`src/rtl/opb_single_master_if.sv`:
```
// Command/response port and OPB master-side signals of opb_single_master.
// The master modport is the block's view; slave is the fabric/bus side.
interface opb_single_master_if #(
  parameter int C_OPB_AWIDTH = 32,
  parameter int C_OPB_DWIDTH = 32
);
  logic                      cmd_valid;
  logic                      cmd_ready;
  logic                      cmd_rnw;
  logic [0:C_OPB_AWIDTH-1]   cmd_addr;
  logic [0:C_OPB_DWIDTH/8-1] cmd_be;
  logic [0:C_OPB_DWIDTH-1]   cmd_data;

  logic                      rsp_valid;
  logic [0:C_OPB_DWIDTH-1]   rsp_data;
  logic                      rsp_err;
  logic                      rsp_timeout;

  logic                      M_request;
  logic                      OPB_MGrant;
  logic                      M_select;
  logic                      M_RNW;
  logic [0:C_OPB_AWIDTH-1]   M_ABus;
  logic [0:C_OPB_DWIDTH/8-1] M_BE;
  logic [0:C_OPB_DWIDTH-1]   M_DBus;
  logic                      M_seqAddr;
  logic                      M_busLock;
  logic [0:C_OPB_DWIDTH-1]   OPB_DBus;
  logic                      OPB_xferAck;
  logic                      OPB_errAck;
  logic                      OPB_retry;
  logic                      OPB_toutSup;

  modport master (
    input  cmd_valid, cmd_rnw, cmd_addr, cmd_be, cmd_data,
    input  OPB_MGrant, OPB_DBus, OPB_xferAck, OPB_errAck, OPB_retry, OPB_toutSup,
    output cmd_ready, rsp_valid, rsp_data, rsp_err, rsp_timeout,
    output M_request, M_select, M_RNW, M_ABus, M_BE, M_DBus, M_seqAddr, M_busLock
  );

  modport slave (
    output cmd_valid, cmd_rnw, cmd_addr, cmd_be, cmd_data,
    output OPB_MGrant, OPB_DBus, OPB_xferAck, OPB_errAck, OPB_retry, OPB_toutSup,
    input  cmd_ready, rsp_valid, rsp_data, rsp_err, rsp_timeout,
    input  M_request, M_select, M_RNW, M_ABus, M_BE, M_DBus, M_seqAddr, M_busLock
  );
endinterface

```
`src/rtl/opb_single_master.sv`:
```
// Single-outstanding OPB master: one fabric command -> one non-sequential OPB transfer.
// Optional transfer timeout compiled in with `define OPB_MASTER_TOUT_EN.
module opb_single_master #(
  parameter int C_OPB_AWIDTH = 32,
  parameter int C_OPB_DWIDTH = 32,
  parameter int C_MAX_RETRY  = 8,
  parameter int C_TIMEOUT    = 16
) (
  input  logic                OPB_Clk,
  input  logic                OPB_Rst,
  opb_single_master_if.master bus
);
  localparam int         LP_BEW       = C_OPB_DWIDTH / 8;
  localparam logic [7:0] LP_MAX_RETRY = 8'(C_MAX_RETRY);

  typedef enum logic [2:0] {S_IDLE, S_REQ, S_XFER, S_BACKOFF, S_RESP} state_t;
  state_t r_state;
  state_t w_state_next;

  logic                    r_hold_rnw;
  logic [0:C_OPB_AWIDTH-1] r_hold_addr;
  logic [0:LP_BEW-1]       r_hold_be;
  logic [0:C_OPB_DWIDTH-1] r_hold_data;
  logic [7:0]              r_retry_cnt;

  logic                    r_cmd_ready;
  logic                    r_rsp_valid;
  logic [0:C_OPB_DWIDTH-1] r_rsp_data;
  logic                    r_rsp_err;
  logic                    r_rsp_timeout;
  logic                    r_m_request;
  logic                    r_m_select;
  logic                    r_m_rnw;
  logic [0:C_OPB_AWIDTH-1] r_m_abus;
  logic [0:LP_BEW-1]       r_m_be;
  logic [0:C_OPB_DWIDTH-1] r_m_dbus;

  logic w_accept;
  logic w_rsp_err;
  logic w_rsp_tout;
  logic w_rd_ok;
  logic w_tout_hit;
  logic w_xfer_next;

`ifdef OPB_MASTER_TOUT_EN
  localparam logic [7:0] LP_TOUT_LAST = 8'(C_TIMEOUT - 1);
  logic [7:0] r_tout_cnt;

  // Held at zero outside XFER, so every XFER entry starts a fresh count.
  always_ff @(posedge OPB_Clk) begin
    if (OPB_Rst || r_state != S_XFER) begin
      r_tout_cnt <= '0;
    end else if (!bus.OPB_toutSup) begin
      r_tout_cnt <= r_tout_cnt + 8'd1;
    end
  end

  assign w_tout_hit = !bus.OPB_toutSup && (r_tout_cnt == LP_TOUT_LAST);
`else
  logic w_unused_tout;
  assign w_unused_tout = bus.OPB_toutSup | (C_TIMEOUT == 0);
  assign w_tout_hit    = 1'b0;
`endif

  always_ff @(posedge OPB_Clk) begin
    if (OPB_Rst) begin
      r_state <= S_IDLE;
    end else begin
      r_state <= w_state_next;
    end
  end

  always_comb begin
    w_state_next = r_state;
    w_accept     = 1'b0;
    w_rsp_err    = 1'b0;
    w_rsp_tout   = 1'b0;
    w_rd_ok      = 1'b0;
    unique case (r_state)
      S_IDLE: begin
        if (bus.cmd_valid) begin
          w_accept     = 1'b1;
          w_state_next = S_REQ;
        end
      end
      S_REQ: begin
        if (bus.OPB_MGrant) begin
          w_state_next = S_XFER;
        end
      end
      S_XFER: begin
        // errAck outranks xferAck so a simultaneous pair reports an error.
        if (bus.OPB_errAck) begin
          w_state_next = S_RESP;
          w_rsp_err    = 1'b1;
        end else if (bus.OPB_xferAck) begin
          w_state_next = S_RESP;
          w_rd_ok      = r_hold_rnw;
        end else if (bus.OPB_retry) begin
          if (r_retry_cnt == LP_MAX_RETRY) begin
            w_state_next = S_RESP;
            w_rsp_err    = 1'b1;
          end else begin
            w_state_next = S_BACKOFF;
          end
        end else if (w_tout_hit) begin
          w_state_next = S_RESP;
          w_rsp_err    = 1'b1;
          w_rsp_tout   = 1'b1;
        end
      end
      S_BACKOFF: w_state_next = S_REQ;
      S_RESP:    w_state_next = S_IDLE;
      default:   w_state_next = S_IDLE;
    endcase
  end

  assign w_xfer_next = (w_state_next == S_XFER);

  // Outputs are registered from the next state so they line up with r_state.
  always_ff @(posedge OPB_Clk) begin
    if (OPB_Rst) begin
      r_hold_rnw    <= 1'b0;
      r_hold_addr   <= '0;
      r_hold_be     <= '0;
      r_hold_data   <= '0;
      r_retry_cnt   <= '0;
      r_cmd_ready   <= 1'b1;
      r_rsp_valid   <= 1'b0;
      r_rsp_data    <= '0;
      r_rsp_err     <= 1'b0;
      r_rsp_timeout <= 1'b0;
      r_m_request   <= 1'b0;
      r_m_select    <= 1'b0;
      r_m_rnw       <= 1'b0;
      r_m_abus      <= '0;
      r_m_be        <= '0;
      r_m_dbus      <= '0;
    end else begin
      if (w_accept) begin
        r_hold_rnw  <= bus.cmd_rnw;
        r_hold_addr <= bus.cmd_addr;
        r_hold_be   <= bus.cmd_be;
        r_hold_data <= bus.cmd_data;
        r_retry_cnt <= '0;
      end else if (r_state == S_BACKOFF) begin
        r_retry_cnt <= r_retry_cnt + 8'd1;
      end
      r_cmd_ready   <= (w_state_next == S_IDLE);
      r_m_request   <= (w_state_next == S_REQ);
      r_m_select    <= w_xfer_next;
      r_m_rnw       <= w_xfer_next & r_hold_rnw;
      r_m_abus      <= w_xfer_next ? r_hold_addr : '0;
      r_m_be        <= w_xfer_next ? r_hold_be : '0;
      r_m_dbus      <= (w_xfer_next && !r_hold_rnw) ? r_hold_data : '0;
      r_rsp_valid   <= (w_state_next == S_RESP);
      r_rsp_data    <= w_rd_ok ? bus.OPB_DBus : '0;
      r_rsp_err     <= w_rsp_err;
      r_rsp_timeout <= w_rsp_tout;
    end
  end

  assign bus.cmd_ready   = r_cmd_ready;
  assign bus.rsp_valid   = r_rsp_valid;
  assign bus.rsp_data    = r_rsp_data;
  assign bus.rsp_err     = r_rsp_err;
  assign bus.rsp_timeout = r_rsp_timeout;
  assign bus.M_request   = r_m_request;
  assign bus.M_select    = r_m_select;
  assign bus.M_RNW       = r_m_rnw;
  assign bus.M_ABus      = r_m_abus;
  assign bus.M_BE        = r_m_be;
  assign bus.M_DBus      = r_m_dbus;
  assign bus.M_seqAddr   = 1'b0;
  assign bus.M_busLock   = 1'b0;
endmodule

```
`src/flat_wrapper.sv`:
```
// flat-port wrapper written by rule: the top's interface ports become plain ports
module opb_single_master_flat 
#(
  parameter int C_OPB_AWIDTH = 32,
  parameter int C_OPB_DWIDTH = 32,
  parameter int C_MAX_RETRY  = 8,
  parameter int C_TIMEOUT    = 16
)
  (OPB_Clk, OPB_Rst, bus_cmd_valid, bus_cmd_rnw, bus_cmd_addr, bus_cmd_be, bus_cmd_data, bus_OPB_MGrant, bus_OPB_DBus, bus_OPB_xferAck, bus_OPB_errAck, bus_OPB_retry, bus_OPB_toutSup, bus_cmd_ready, bus_rsp_valid, bus_rsp_data, bus_rsp_err, bus_rsp_timeout, bus_M_request, bus_M_select, bus_M_RNW, bus_M_ABus, bus_M_BE, bus_M_DBus, bus_M_seqAddr, bus_M_busLock);
  opb_single_master_if #(.C_OPB_AWIDTH(C_OPB_AWIDTH), .C_OPB_DWIDTH(C_OPB_DWIDTH)) bus_i ();
  input  logic OPB_Clk;
  input  logic OPB_Rst;
  input wire logic [$bits(bus_i.cmd_valid)-1:0] bus_cmd_valid;
  input wire logic [$bits(bus_i.cmd_rnw)-1:0] bus_cmd_rnw;
  input wire logic [$bits(bus_i.cmd_addr)-1:0] bus_cmd_addr;
  input wire logic [$bits(bus_i.cmd_be)-1:0] bus_cmd_be;
  input wire logic [$bits(bus_i.cmd_data)-1:0] bus_cmd_data;
  input wire logic [$bits(bus_i.OPB_MGrant)-1:0] bus_OPB_MGrant;
  input wire logic [$bits(bus_i.OPB_DBus)-1:0] bus_OPB_DBus;
  input wire logic [$bits(bus_i.OPB_xferAck)-1:0] bus_OPB_xferAck;
  input wire logic [$bits(bus_i.OPB_errAck)-1:0] bus_OPB_errAck;
  input wire logic [$bits(bus_i.OPB_retry)-1:0] bus_OPB_retry;
  input wire logic [$bits(bus_i.OPB_toutSup)-1:0] bus_OPB_toutSup;
  output wire logic [$bits(bus_i.cmd_ready)-1:0] bus_cmd_ready;
  output wire logic [$bits(bus_i.rsp_valid)-1:0] bus_rsp_valid;
  output wire logic [$bits(bus_i.rsp_data)-1:0] bus_rsp_data;
  output wire logic [$bits(bus_i.rsp_err)-1:0] bus_rsp_err;
  output wire logic [$bits(bus_i.rsp_timeout)-1:0] bus_rsp_timeout;
  output wire logic [$bits(bus_i.M_request)-1:0] bus_M_request;
  output wire logic [$bits(bus_i.M_select)-1:0] bus_M_select;
  output wire logic [$bits(bus_i.M_RNW)-1:0] bus_M_RNW;
  output wire logic [$bits(bus_i.M_ABus)-1:0] bus_M_ABus;
  output wire logic [$bits(bus_i.M_BE)-1:0] bus_M_BE;
  output wire logic [$bits(bus_i.M_DBus)-1:0] bus_M_DBus;
  output wire logic [$bits(bus_i.M_seqAddr)-1:0] bus_M_seqAddr;
  output wire logic [$bits(bus_i.M_busLock)-1:0] bus_M_busLock;
  assign bus_i.cmd_valid = bus_cmd_valid;
  assign bus_i.cmd_rnw = bus_cmd_rnw;
  assign bus_i.cmd_addr = bus_cmd_addr;
  assign bus_i.cmd_be = bus_cmd_be;
  assign bus_i.cmd_data = bus_cmd_data;
  assign bus_i.OPB_MGrant = bus_OPB_MGrant;
  assign bus_i.OPB_DBus = bus_OPB_DBus;
  assign bus_i.OPB_xferAck = bus_OPB_xferAck;
  assign bus_i.OPB_errAck = bus_OPB_errAck;
  assign bus_i.OPB_retry = bus_OPB_retry;
  assign bus_i.OPB_toutSup = bus_OPB_toutSup;
  assign bus_cmd_ready = bus_i.cmd_ready;
  assign bus_rsp_valid = bus_i.rsp_valid;
  assign bus_rsp_data = bus_i.rsp_data;
  assign bus_rsp_err = bus_i.rsp_err;
  assign bus_rsp_timeout = bus_i.rsp_timeout;
  assign bus_M_request = bus_i.M_request;
  assign bus_M_select = bus_i.M_select;
  assign bus_M_RNW = bus_i.M_RNW;
  assign bus_M_ABus = bus_i.M_ABus;
  assign bus_M_BE = bus_i.M_BE;
  assign bus_M_DBus = bus_i.M_DBus;
  assign bus_M_seqAddr = bus_i.M_seqAddr;
  assign bus_M_busLock = bus_i.M_busLock;
  opb_single_master #(.C_OPB_AWIDTH(C_OPB_AWIDTH), .C_OPB_DWIDTH(C_OPB_DWIDTH), .C_MAX_RETRY(C_MAX_RETRY), .C_TIMEOUT(C_TIMEOUT)) u_core (.OPB_Clk(OPB_Clk), .OPB_Rst(OPB_Rst), .bus(bus_i));
endmodule
```
`config.mk`:
```
export PLATFORM = asap7
export DESIGN_NAME = opb_single_master_flat
export DESIGN_NICKNAME = d
export VERILOG_FILES = /design/src/rtl/opb_single_master_if.sv /design/src/rtl/opb_single_master.sv /design/src/flat_wrapper.sv
export SDC_FILE = /design/constraint.sdc
export NUM_CORES = 1
export LEC_CHECK = 0
export BUFFER_PORTS_ARGS = -buffer_cell BUFx2_ASAP7_75t_R
export CORE_ASPECT_RATIO = 0.8
export CORE_MARGIN = 2
export CORE_UTILIZATION = 55
export CORNER = TC
export DETAILED_ROUTE_END_ITERATION = 6
export PLACE_DENSITY = 0.8
export SKIP_LAST_GASP = 1
export SLEW_MARGIN = 20
export SYNTH_ARGS = -nofsm -noshare
export SYNTH_HDL_FRONTEND = slang
export SYNTH_SLANG_ARGS = --single-unit
```
`constraint.sdc`:
```
# times in ps, capacitances in fF
create_clock -name OPB_Clk -period 730 [get_ports OPB_Clk]
set_input_delay 146 -clock OPB_Clk [delete_from_list [all_inputs] [get_ports OPB_Clk]]
set_output_delay 146 -clock OPB_Clk [all_outputs]
set_load 1 [all_outputs]
```
==> results.toml, run 1 <==
[global_route]
grt_max_degree = 72
use_m2 = 0.170
use_m4 = 0.0418
grt_pass1_vias = 6085
grt-busiest-layer = "M2"
track_usage = 0.0820
grt_first_pass_wirelength_um = 3100
m3_usage = 0.155
grt_overflow_total = 0

[setup_path]
rrSetupSlack_ps = 322
path_max_fanout = 71
reg2reg_depth = 5
arrival_ps = 488
worst_ep_required_time_ps = 794
cp-start-kind = "input port"
slowest_stage = "AND4x1"
end_kind = "register"
r2r-end = "u_core.bus.M_DBus[29]"
path_buf_inv = 2
cpLargestDelayFamily = "simple AND/OR/NAND/NOR gates"
cp_slowest_stage_delay_ps = 111
crit_type = "input port to register"
r2r-start = "u_core.r_state[0]"
worstPathCellList = "BUFx2 > INVx2 > AND4x1 > AND4x1 > AND2x2"
crit_top_cell = "AND4x1"

[synth]
syn_area_um2 = 94.6
ys.flop_type = "DFFHQNx1"
netlist_instances = 710
avgSynthCellArea_um2 = 0.133
synth_commonest_cells = "185 x DFFHQNx1, 183 x INVx1, 73 x OA211x2"
synth_compound_area_frac = 0.100
ys_seq_area_frac = 0.570
synth_xor_area_frac = 0.00170
synth_top_cell_area_share = 0.570
synth_warnings = 1
synth_seq_cells = 185
ys_types = 24
async_flop_share = 0
synth_comb_area_leader = "simple AND/OR/NAND/NOR gates"
synth.top_cells.by_area = "DFFHQNx1 57%, OA211x2 9.0%, INVx1 8.5%"
yosys.area_share.simple = 0.201
yosysMostFrequentCell = "DFFHQNx1"
synth-adder-area-share = 0
yosys.area.top_type = "DFFHQNx1"

[clocking]
cts_resized = 0
clockBufferDepth = 2
cts_inserted_buffers = 17
htreeDepth = 4
holdBufCountCts = 0
clk_pin_slew_ps = 18
clkLatencyLatePin_ps = 84
root_buffer = "BUFx4"
cts_setup_buffers = 0
tritoncts = "done"
clkSinkCount = 185

[floorplanning]
die_h_um = 15.7
die_w_um = 18.7
std_cell_rows = 42
dieArea_um2 = 294
core_area_um2 = 165
initial_core_util = 0.572
ios = 218

[pwr]
power_leakage_nw = 107
irDropWorstVdd_v = 0.00253
total_power_mw = 0.651
p_per_area_nw_per_um2 = 5650

[routing]
vias = 6453
drtIter0Drc = 179
first_pass_iters = 4
drc = 0
drt_wl_total_um = 2040
via_per_inst = 6.49
wl_per_cell_um = 2.05
antenna_left = 0

[placement]
io_buffers = 213
dp_slack_ps = 216
hpwl_um = 1500
place_congestion = 0.546
postPlaceCellArea_um2 = 109
placed_cells = 963

[cells_and_area]
fin_cells = 995
drive_gt1_frac = 0.476
fin_area_um2 = 115
area_delta_synth_final_pct = 21.8
fin_nets = 1009
utilization = 0.697
diodes = 0
fillers = 861

[sta]
hold-worst-slack_ps = 53.0
fmax_mhz = 2360
tns_ps = 0
fin_ws_ps = 306
maxSlewViolCount = 0
maxSlewHeadroom = 0.284
finClkSkew_ps = 5.40
min_period_over_period = 0.581
final.min_clock_period_ps = 424
rsz0062_at_grt = "no"
finalHoldViolations = 0
setup_viol = 0
worst_pin_slew_ps = 229

[min_path]
min-delay-start = "u_core.r_hold_addr[12]"
hold_class = "register to register"
min_to = "u_core.bus.M_ABus[12]"
worstHoldPathCells = 2

[run]
drv_cap = 0

[outcome]
run_status = "complete, no violations"
-- worst reg2reg max path, delay by kind of cell, from the launching register on --
kind	cells	stage delay, ps
compound gates	1	76
flops	1	88
buf+inv	1	79
simple gates	3	151
-- routing by layer --
| layer | part of all wire | wire length [um] | vias to the layer above |
|---|---|---|---|
| M7 | 0 | 0 | - |
| M6 | 0 | 0 | 0 |
| M5 | 0.073 | 148 | 2 |
| M4 | 0.11 | 231 | 142 |
| M3 | 0.44 | 889 | 417 |
| M2 | 0.38 | 770 | 3311 |
| M1 | - | - | 2581 |
-- kinds of logic after synthesis --
| logic type | after synthesis |
|---|---|
| AO/OA/AOI/OAI | 82 |
| flip-flops | 185 |
| other | 1 |
| XOR/XNOR | 1 |
| AND/OR/NAND/NOR | 208 |
| buffers and inverters | 233 |
-- worst max path at each step --
stage / startpoint / to / slack [ps] / cells after the start
CTS: OPB_Rst / u_core.bus.rsp_data[8] / 305 / 5
finish: OPB_Rst / u_core.bus.rsp_data[8] / 306 / 5
detailed placement: OPB_Rst / u_core.bus.rsp_data[8] / 216 / 5
floorplan: OPB_Rst / u_core.bus.rsp_data[10] / 390 / 6
global route: OPB_Rst / u_core.bus.rsp_data[7] / 292 / 5
global placement: OPB_Rst / u_core.bus.rsp_data[7] / 228 / 5
-- where the power goes --
group | switching [mW] | internal, mW | total (mW)
sequential | 0.00549 | 0.317 | 0.323
combinational | 0.0309 | 0.0390 | 0.0700
clock | 0.108 | 0.149 | 0.258
-- cell type report --
cell class / count / area [um^2] / area share
tap: 84 / 2.45 / 0.0213
clock inverter: 6 / 0.554 / 0.00481
sequential: 185 / 53.9 / 0.468
inverter: 184 / 8.08 / 0.0701
timing repair buffer: 218 / 16.4 / 0.142
clock buffer: 24 / 5.09 / 0.0442
multi-input combinational: 291 / 28.6 / 0.248
tie: 3 / 0.131 / 0.00114
-- flip-flops by register name, indices dropped and copies added, names as in the netlist --
signal and count:
u_core.r_hold_rnw 1, u_core.r_hold_be 4, u_core.r_hold_addr 32, u_core.bus.rsp_valid 1
u_core.r_retry_cnt 8, u_core.bus.rsp_data 32, u_core.bus.M_RNW 1, u_core.bus.M_request 1
u_core.bus.M_BE 4, u_core.bus.M_DBus 32, u_core.bus.rsp_err 1, u_core.bus.M_select 1
u_core.bus.M_ABus 32, u_core.r_hold_data 32, u_core.r_state 2, u_core.bus.cmd_ready 1
-- placed cells by master, fill, tap and decap left out, types with 2 or more instances in the layout --
master and count:
AND2x2 36, AND3x1 43, AND4x1 34, AND4x2 2, AND5x1 2, AO21x1 2, BUFx10 19, BUFx2 213
BUFx24 2, BUFx3 3, BUFx4f 2, DFFHQNx1 185, INVx1 182, INVx2 2, INVx3 3, INVx6 2
NAND2x1 4, NOR2x1 4, OA211x2 73, OAI21x1 5, OR2x2 71, OR3x1 6, OR5x1 5, TIELOx1 3
(Power assumes the default switching activity.)
==> run 2, diff against run 1 <==
ABC_AREA = 1   (was default)
CORE_UTILIZATION = 48   (was 55)
PLACE_DENSITY = 0.74   (was 0.8)
clock period = 350 ps   (was 730 ps; I/O delays follow)
==> results.toml, run 2 <==
[outcome]
run_status = "complete, no violations"

[routing]
antenna_left = 0
drtIter0Drc = 221
vias = 6317
first_pass_iters = 2
drc = 0
m2_length_um = 827
wl_per_cell_um = 1.96
via_per_inst = 5.94
wl_m4_um = 242
drt_wl_total_um = 2080
wl_m3_um = 854

[setup_path]
end_kind = "register"
path_max_fanout = 101
r2r-start = "u_core.bus.rsp_valid"
arrival_ps = 394
crit_type = "register to register"
cp-start-kind = "register"
rrSetupSlack_ps = 27
worst_ep_required_time_ps = 420
startpoint = "u_core.bus.rsp_valid"

[cells_and_area]
fillers = 986
register_area_um2 = 53.9
drive_gt1_frac = 0.458
fin_nets = 1066
most-common-layout-cells = "239 x BUFx2, 189 x INVx1, 185 x DFFHQNx1, 78 x OA21x2, 45 x NOR2x1"
utilization = 0.611
diodes = 0
layout_commonest_cell = "BUFx2"
multiInputGateArea_um2 = 33.1
area_delta_synth_final_pct = 25.0

[synth]
netlist_instances = 726
yosysMostFrequentCell = "INVx1"
ys.flop_type = "DFFHQNx1"
ys_types = 28
yosys.area.top_type = "DFFHQNx1"
synth_top_cell_area_share = 0.544
avgSynthCellArea_um2 = 0.137
ys_seq_area_frac = 0.544
synth.top_cells.by_area = "DFFHQNx1 54%, INVx1 8.4%, OA21x2 8.0%"
syn_area_um2 = 99.1
synth_commonest_cells = "190 x INVx1, 185 x DFFHQNx1, 78 x OA21x2"
synth_seq_cells = 185
async_flop_share = 0
synth_warnings = 1

[sta]
finClkSkew_ps = 6.05
maxSlewViolCount = 0
hold-worst-slack_ps = 3.36
finalHoldViolations = 0
fmax_mhz = 3100
setup_viol = 0
final.min_clock_period_ps = 323
tns_ps = 0
worst_pin_slew_ps = 178
maxSlewHeadroom = 0.443
rsz0062_at_grt = "no"
min_period_over_period = 0.923

[placement]
io_buffers = 213
hpwl_um = 1530
place_congestion = 0.533

[clocking]
clkSinkCount = 185
tritoncts = "done"
cts_inserted_buffers = 17
clkLatencyLatePin_ps = 85
root_buffer = "BUFx4"
cts_resized = 0
clockBufferDepth = 2
holdBufCountCts = 8
htreeDepth = 4
clk_pin_slew_ps = 18
cts_setup_buffers = 0

[global_route]
m3_usage = 0.127
grt_overflow_total = 0
grt_pass1_vias = 5893
use_m4 = 0.0433
track_usage = 0.0731
use_m2 = 0.158
grt_max_degree = 102
grt_first_pass_wirelength_um = 3130
grt-busiest-layer = "M2"

[floorplanning]
initial_core_util = 0.489
ios = 218
die_h_um = 16.9
die_w_um = 20.1
core_area_um2 = 203
std_cell_rows = 47
dieArea_um2 = 338

[min_path]
hold_class = "input port to register"
min-delay-start = "bus_OPB_DBus[7]"

[run]
drv_cap = 0

[pwr]
power_leakage_nw = 112
irDropWorstVdd_v = 0.00552
p_per_area_nw_per_um2 = 11100
-- run 2: per-stage QoR --
stage | setup slack [ps] | std cells | instance area, um^2 | total power [mW]
after floorplan | 81.0 | 728 | 99.2 | 0.801
after global placement | 40.8 | 1006 | 115 | 0.831
after detailed placement | 39.6 | 1006 | 115 | 0.832
after CTS | 42.1 | 1045 | 123 | 1.38
after global routing | 17.1 | 1063 | 124 | 1.41
final | 26.9 | 1063 | 124 | 1.38
-- run 2: path summary, 6_finish.rpt --
check | cells after the start | end
max | 7 | u_core.r_hold_addr[10]
max reg2reg | 7 | u_core.r_hold_addr[10]
min reg2reg | 1 | u_core.bus.M_DBus[0]
min | 3 | u_core.bus.rsp_data[24]
-- run 2: final cells by class --
type                            count  share of cell area
Clock inverter                     10              0.0157
Sequential cell                   185               0.435
Inverter                          193              0.0687
Clock buffer                       21              0.0387
Multi-Input combinational cell    307               0.267
Tap cell                           94              0.0221
Timing Repair Buffer              250               0.151
Tie cell                            3             0.00106
-- run 2: where the power goes --
part	switching (mW)	total, mW	internal [mW]	leakage, nW
Clock	0.252	0.561	0.309	8.69
Sequential	0.0175	0.678	0.660	41.0
Combinational	0.0667	0.136	0.0690	62.2
-- run 2: worst max-delay path, cell delays in order, from the launching register on --
cell and delay (ps):
DFFHQNx1 75, AND2x4 35, INVx2 10, NOR2x2 13, INVx3 12, BUFx6f 57
OA21x2 49, OA21x2 22
-- run 2: layer usage --
metal  part of all wire  vias to the layer above
M2                 0.40                     3193
M7                    0                        -
M6                    0                        0
M5                0.076                        0
M3                 0.41                      367
M4                 0.12                      127
M1                    -                     2630
-- run 2: logic make-up after synthesis --
logic type             after synthesis  share of synthesized area
buffers and inverters              233                      0.122
XOR/XNOR                             1                    0.00162
other                                1                   0.000441
AO/OA/AOI/OAI                      125                      0.134
flip-flops                         185                      0.544
AND/OR/NAND/NOR                    181                      0.198
==> run 3, diff against run 2 <==
GPL_TIMING_DRIVEN = 0   (was default)
==> results.toml, run 3 (synthesized netlist as in run 2, its figures left out) <==
[sta]
maxSlewHeadroom = 0.750
setup_viol = 0
finalHoldViolations = 0
finClkSkew_ps = 6.25
maxSlewViolCount = 0
worst_pin_slew_ps = 80.0
fin_ws_ps = 52.4
final.min_clock_period_ps = 298
fmax_mhz = 3360
rsz0062_at_grt = "no"
tns_ps = 0
min_period_over_period = 0.850

[clocking]
htreeDepth = 4
clkSinkCount = 185
clkLatencyLatePin_ps = 87
root_buffer = "BUFx4"
clockBufferDepth = 2
tritoncts = "done"
cts_resized = 0
cts_inserted_buffers = 17
cts_setup_buffers = 0
clk_pin_slew_ps = 19

[setup_path]
arrival_ps = 368
worst_ep_required_time_ps = 420
rrSetupSlack_ps = 52
cp-start-kind = "register"
reg2reg_depth = 8
crit_type = "register to register"
r2r-end = "u_core.bus.M_ABus[8]"
end_kind = "register"
path_max_fanout = 10
r2r-start = "u_core.r_state[1]"
startpoint = "u_core.r_state[1]"

[cells_and_area]
area_delta_synth_final_pct = 27.7
fin_cells = 1089
fin_nets = 1091
most-common-layout-cells = "271 x BUFx2, 190 x INVx1, 185 x DFFHQNx1, 78 x OA21x2, 45 x NOR2x1"
drive_gt1_frac = 0.471
diodes = 0
layout_commonest_cell = "BUFx2"

[routing]
antenna_left = 0
drtIter0Drc = 140
m2_length_um = 859
drt_wl_total_um = 2110
wl_m4_um = 236
via_per_inst = 5.89
vias = 6416
wl_m3_um = 831
wl_per_cell_um = 1.93
drc = 0
first_pass_iters = 4

[placement]
dp_slack_ps = 52.6
hpwl_um = 1660
place_congestion = 0.554
io_buffers = 213
placed_cells = 1035

[global_route]
grt_first_pass_wirelength_um = 3220
grt_max_degree = 19
grt_overflow_total = 0
grt_pass1_vias = 6089
track_usage = 0.0745

[min_path]
hold_class = "input port to register"
min-delay-start = "bus_OPB_DBus[9]"
min_to = "u_core.bus.rsp_data[22]"
worstHoldPathCells = 3

[pwr]
total_power_mw = 1.43
irDropWorstVdd_v = 0.00725
power_leakage_nw = 116
p_per_area_nw_per_um2 = 11300

[floorplanning]
die_w_um = 20.1
core_area_um2 = 203
std_cell_rows = 47
initial_core_util = 0.489
die_h_um = 16.9
ios = 218
dieArea_um2 = 338

[run]
drv_cap = 0

[outcome]
run_status = "complete, no violations"
-- run 3: changes by cell type in the layout (fill, tap and decap cells not counted), sizes merged --
cell     before  now
BUF         271  298
INV         199  197
CKINVDC       4    5
-- run 3: repair_timing --
item,CTS,global route
hold endpoints to repair,0,22
hold buffers,0,22
endpoints found under the setup margin,0,0
-- run 3: layer usage --
layer / part of all wire / track usage / up-vias
M2: 0.41 / 0.164 / 3235
M4: 0.11 / 0.0452 / 129
M3: 0.39 / 0.125 / 371
M7: 0 / 0 / -
M6: 0 / 0 / 0
M5: 0.085 / 0.0360 / 0
M1: - / - / 2681
-- run 3: metrics by stage --
step	hold slack [ps]	util	cell area, um^2
after floorplan	55.7	-	99.2
after global placement	56.1	0.579	117
after detailed placement	57.1	0.579	117
after CTS	0.475	0.616	125
after global routing	0.304	0.624	127
final	3.46	0.624	127
-- run 3: power by group --
part	switching (mW)	leakage (nW)	internal, mW
Sequential	0.0175	41.0	0.660
Combinational	0.0689	65.1	0.0729
Clock	0.263	9.70	0.343
-- run 3: worst max-delay path: stages (launching register included) --
cell and delay [ps]:
DFFHQNx1 70, INVx1 31, NAND2x1 20, NOR2x1 16, OAI21x1 16, AOI21x1 34, BUFx3 39, BUFx6f 28
AND3x4 27
-- run 3: worst max path at each step --
stage | to | slack [ps] | cells past startpoint
2_1_floorplan | u_core.bus.M_ABus[1] | 81 | 8
3_5_place_dp | u_core.bus.M_ABus[5] | 53 | 8
4_1_cts | u_core.bus.M_ABus[8] | 52 | 8
6_report | u_core.bus.M_ABus[8] | 52 | 8
3_3_place_gp | u_core.bus.M_ABus[5] | 53 | 9
5_1_grt | u_core.bus.M_ABus[8] | 38 | 8
-- run 3: cell type report --
class	count	area (um^2)
fill	1031	76.2
sequential	185	53.9
multi-input combinational	307	33.1
timing repair buffer	235	17.1
inverter	193	8.49
clock buffer	23	5.31
buffer	40	3.57
tap	94	2.74
clock inverter	9	2.22
tie	3	0.131
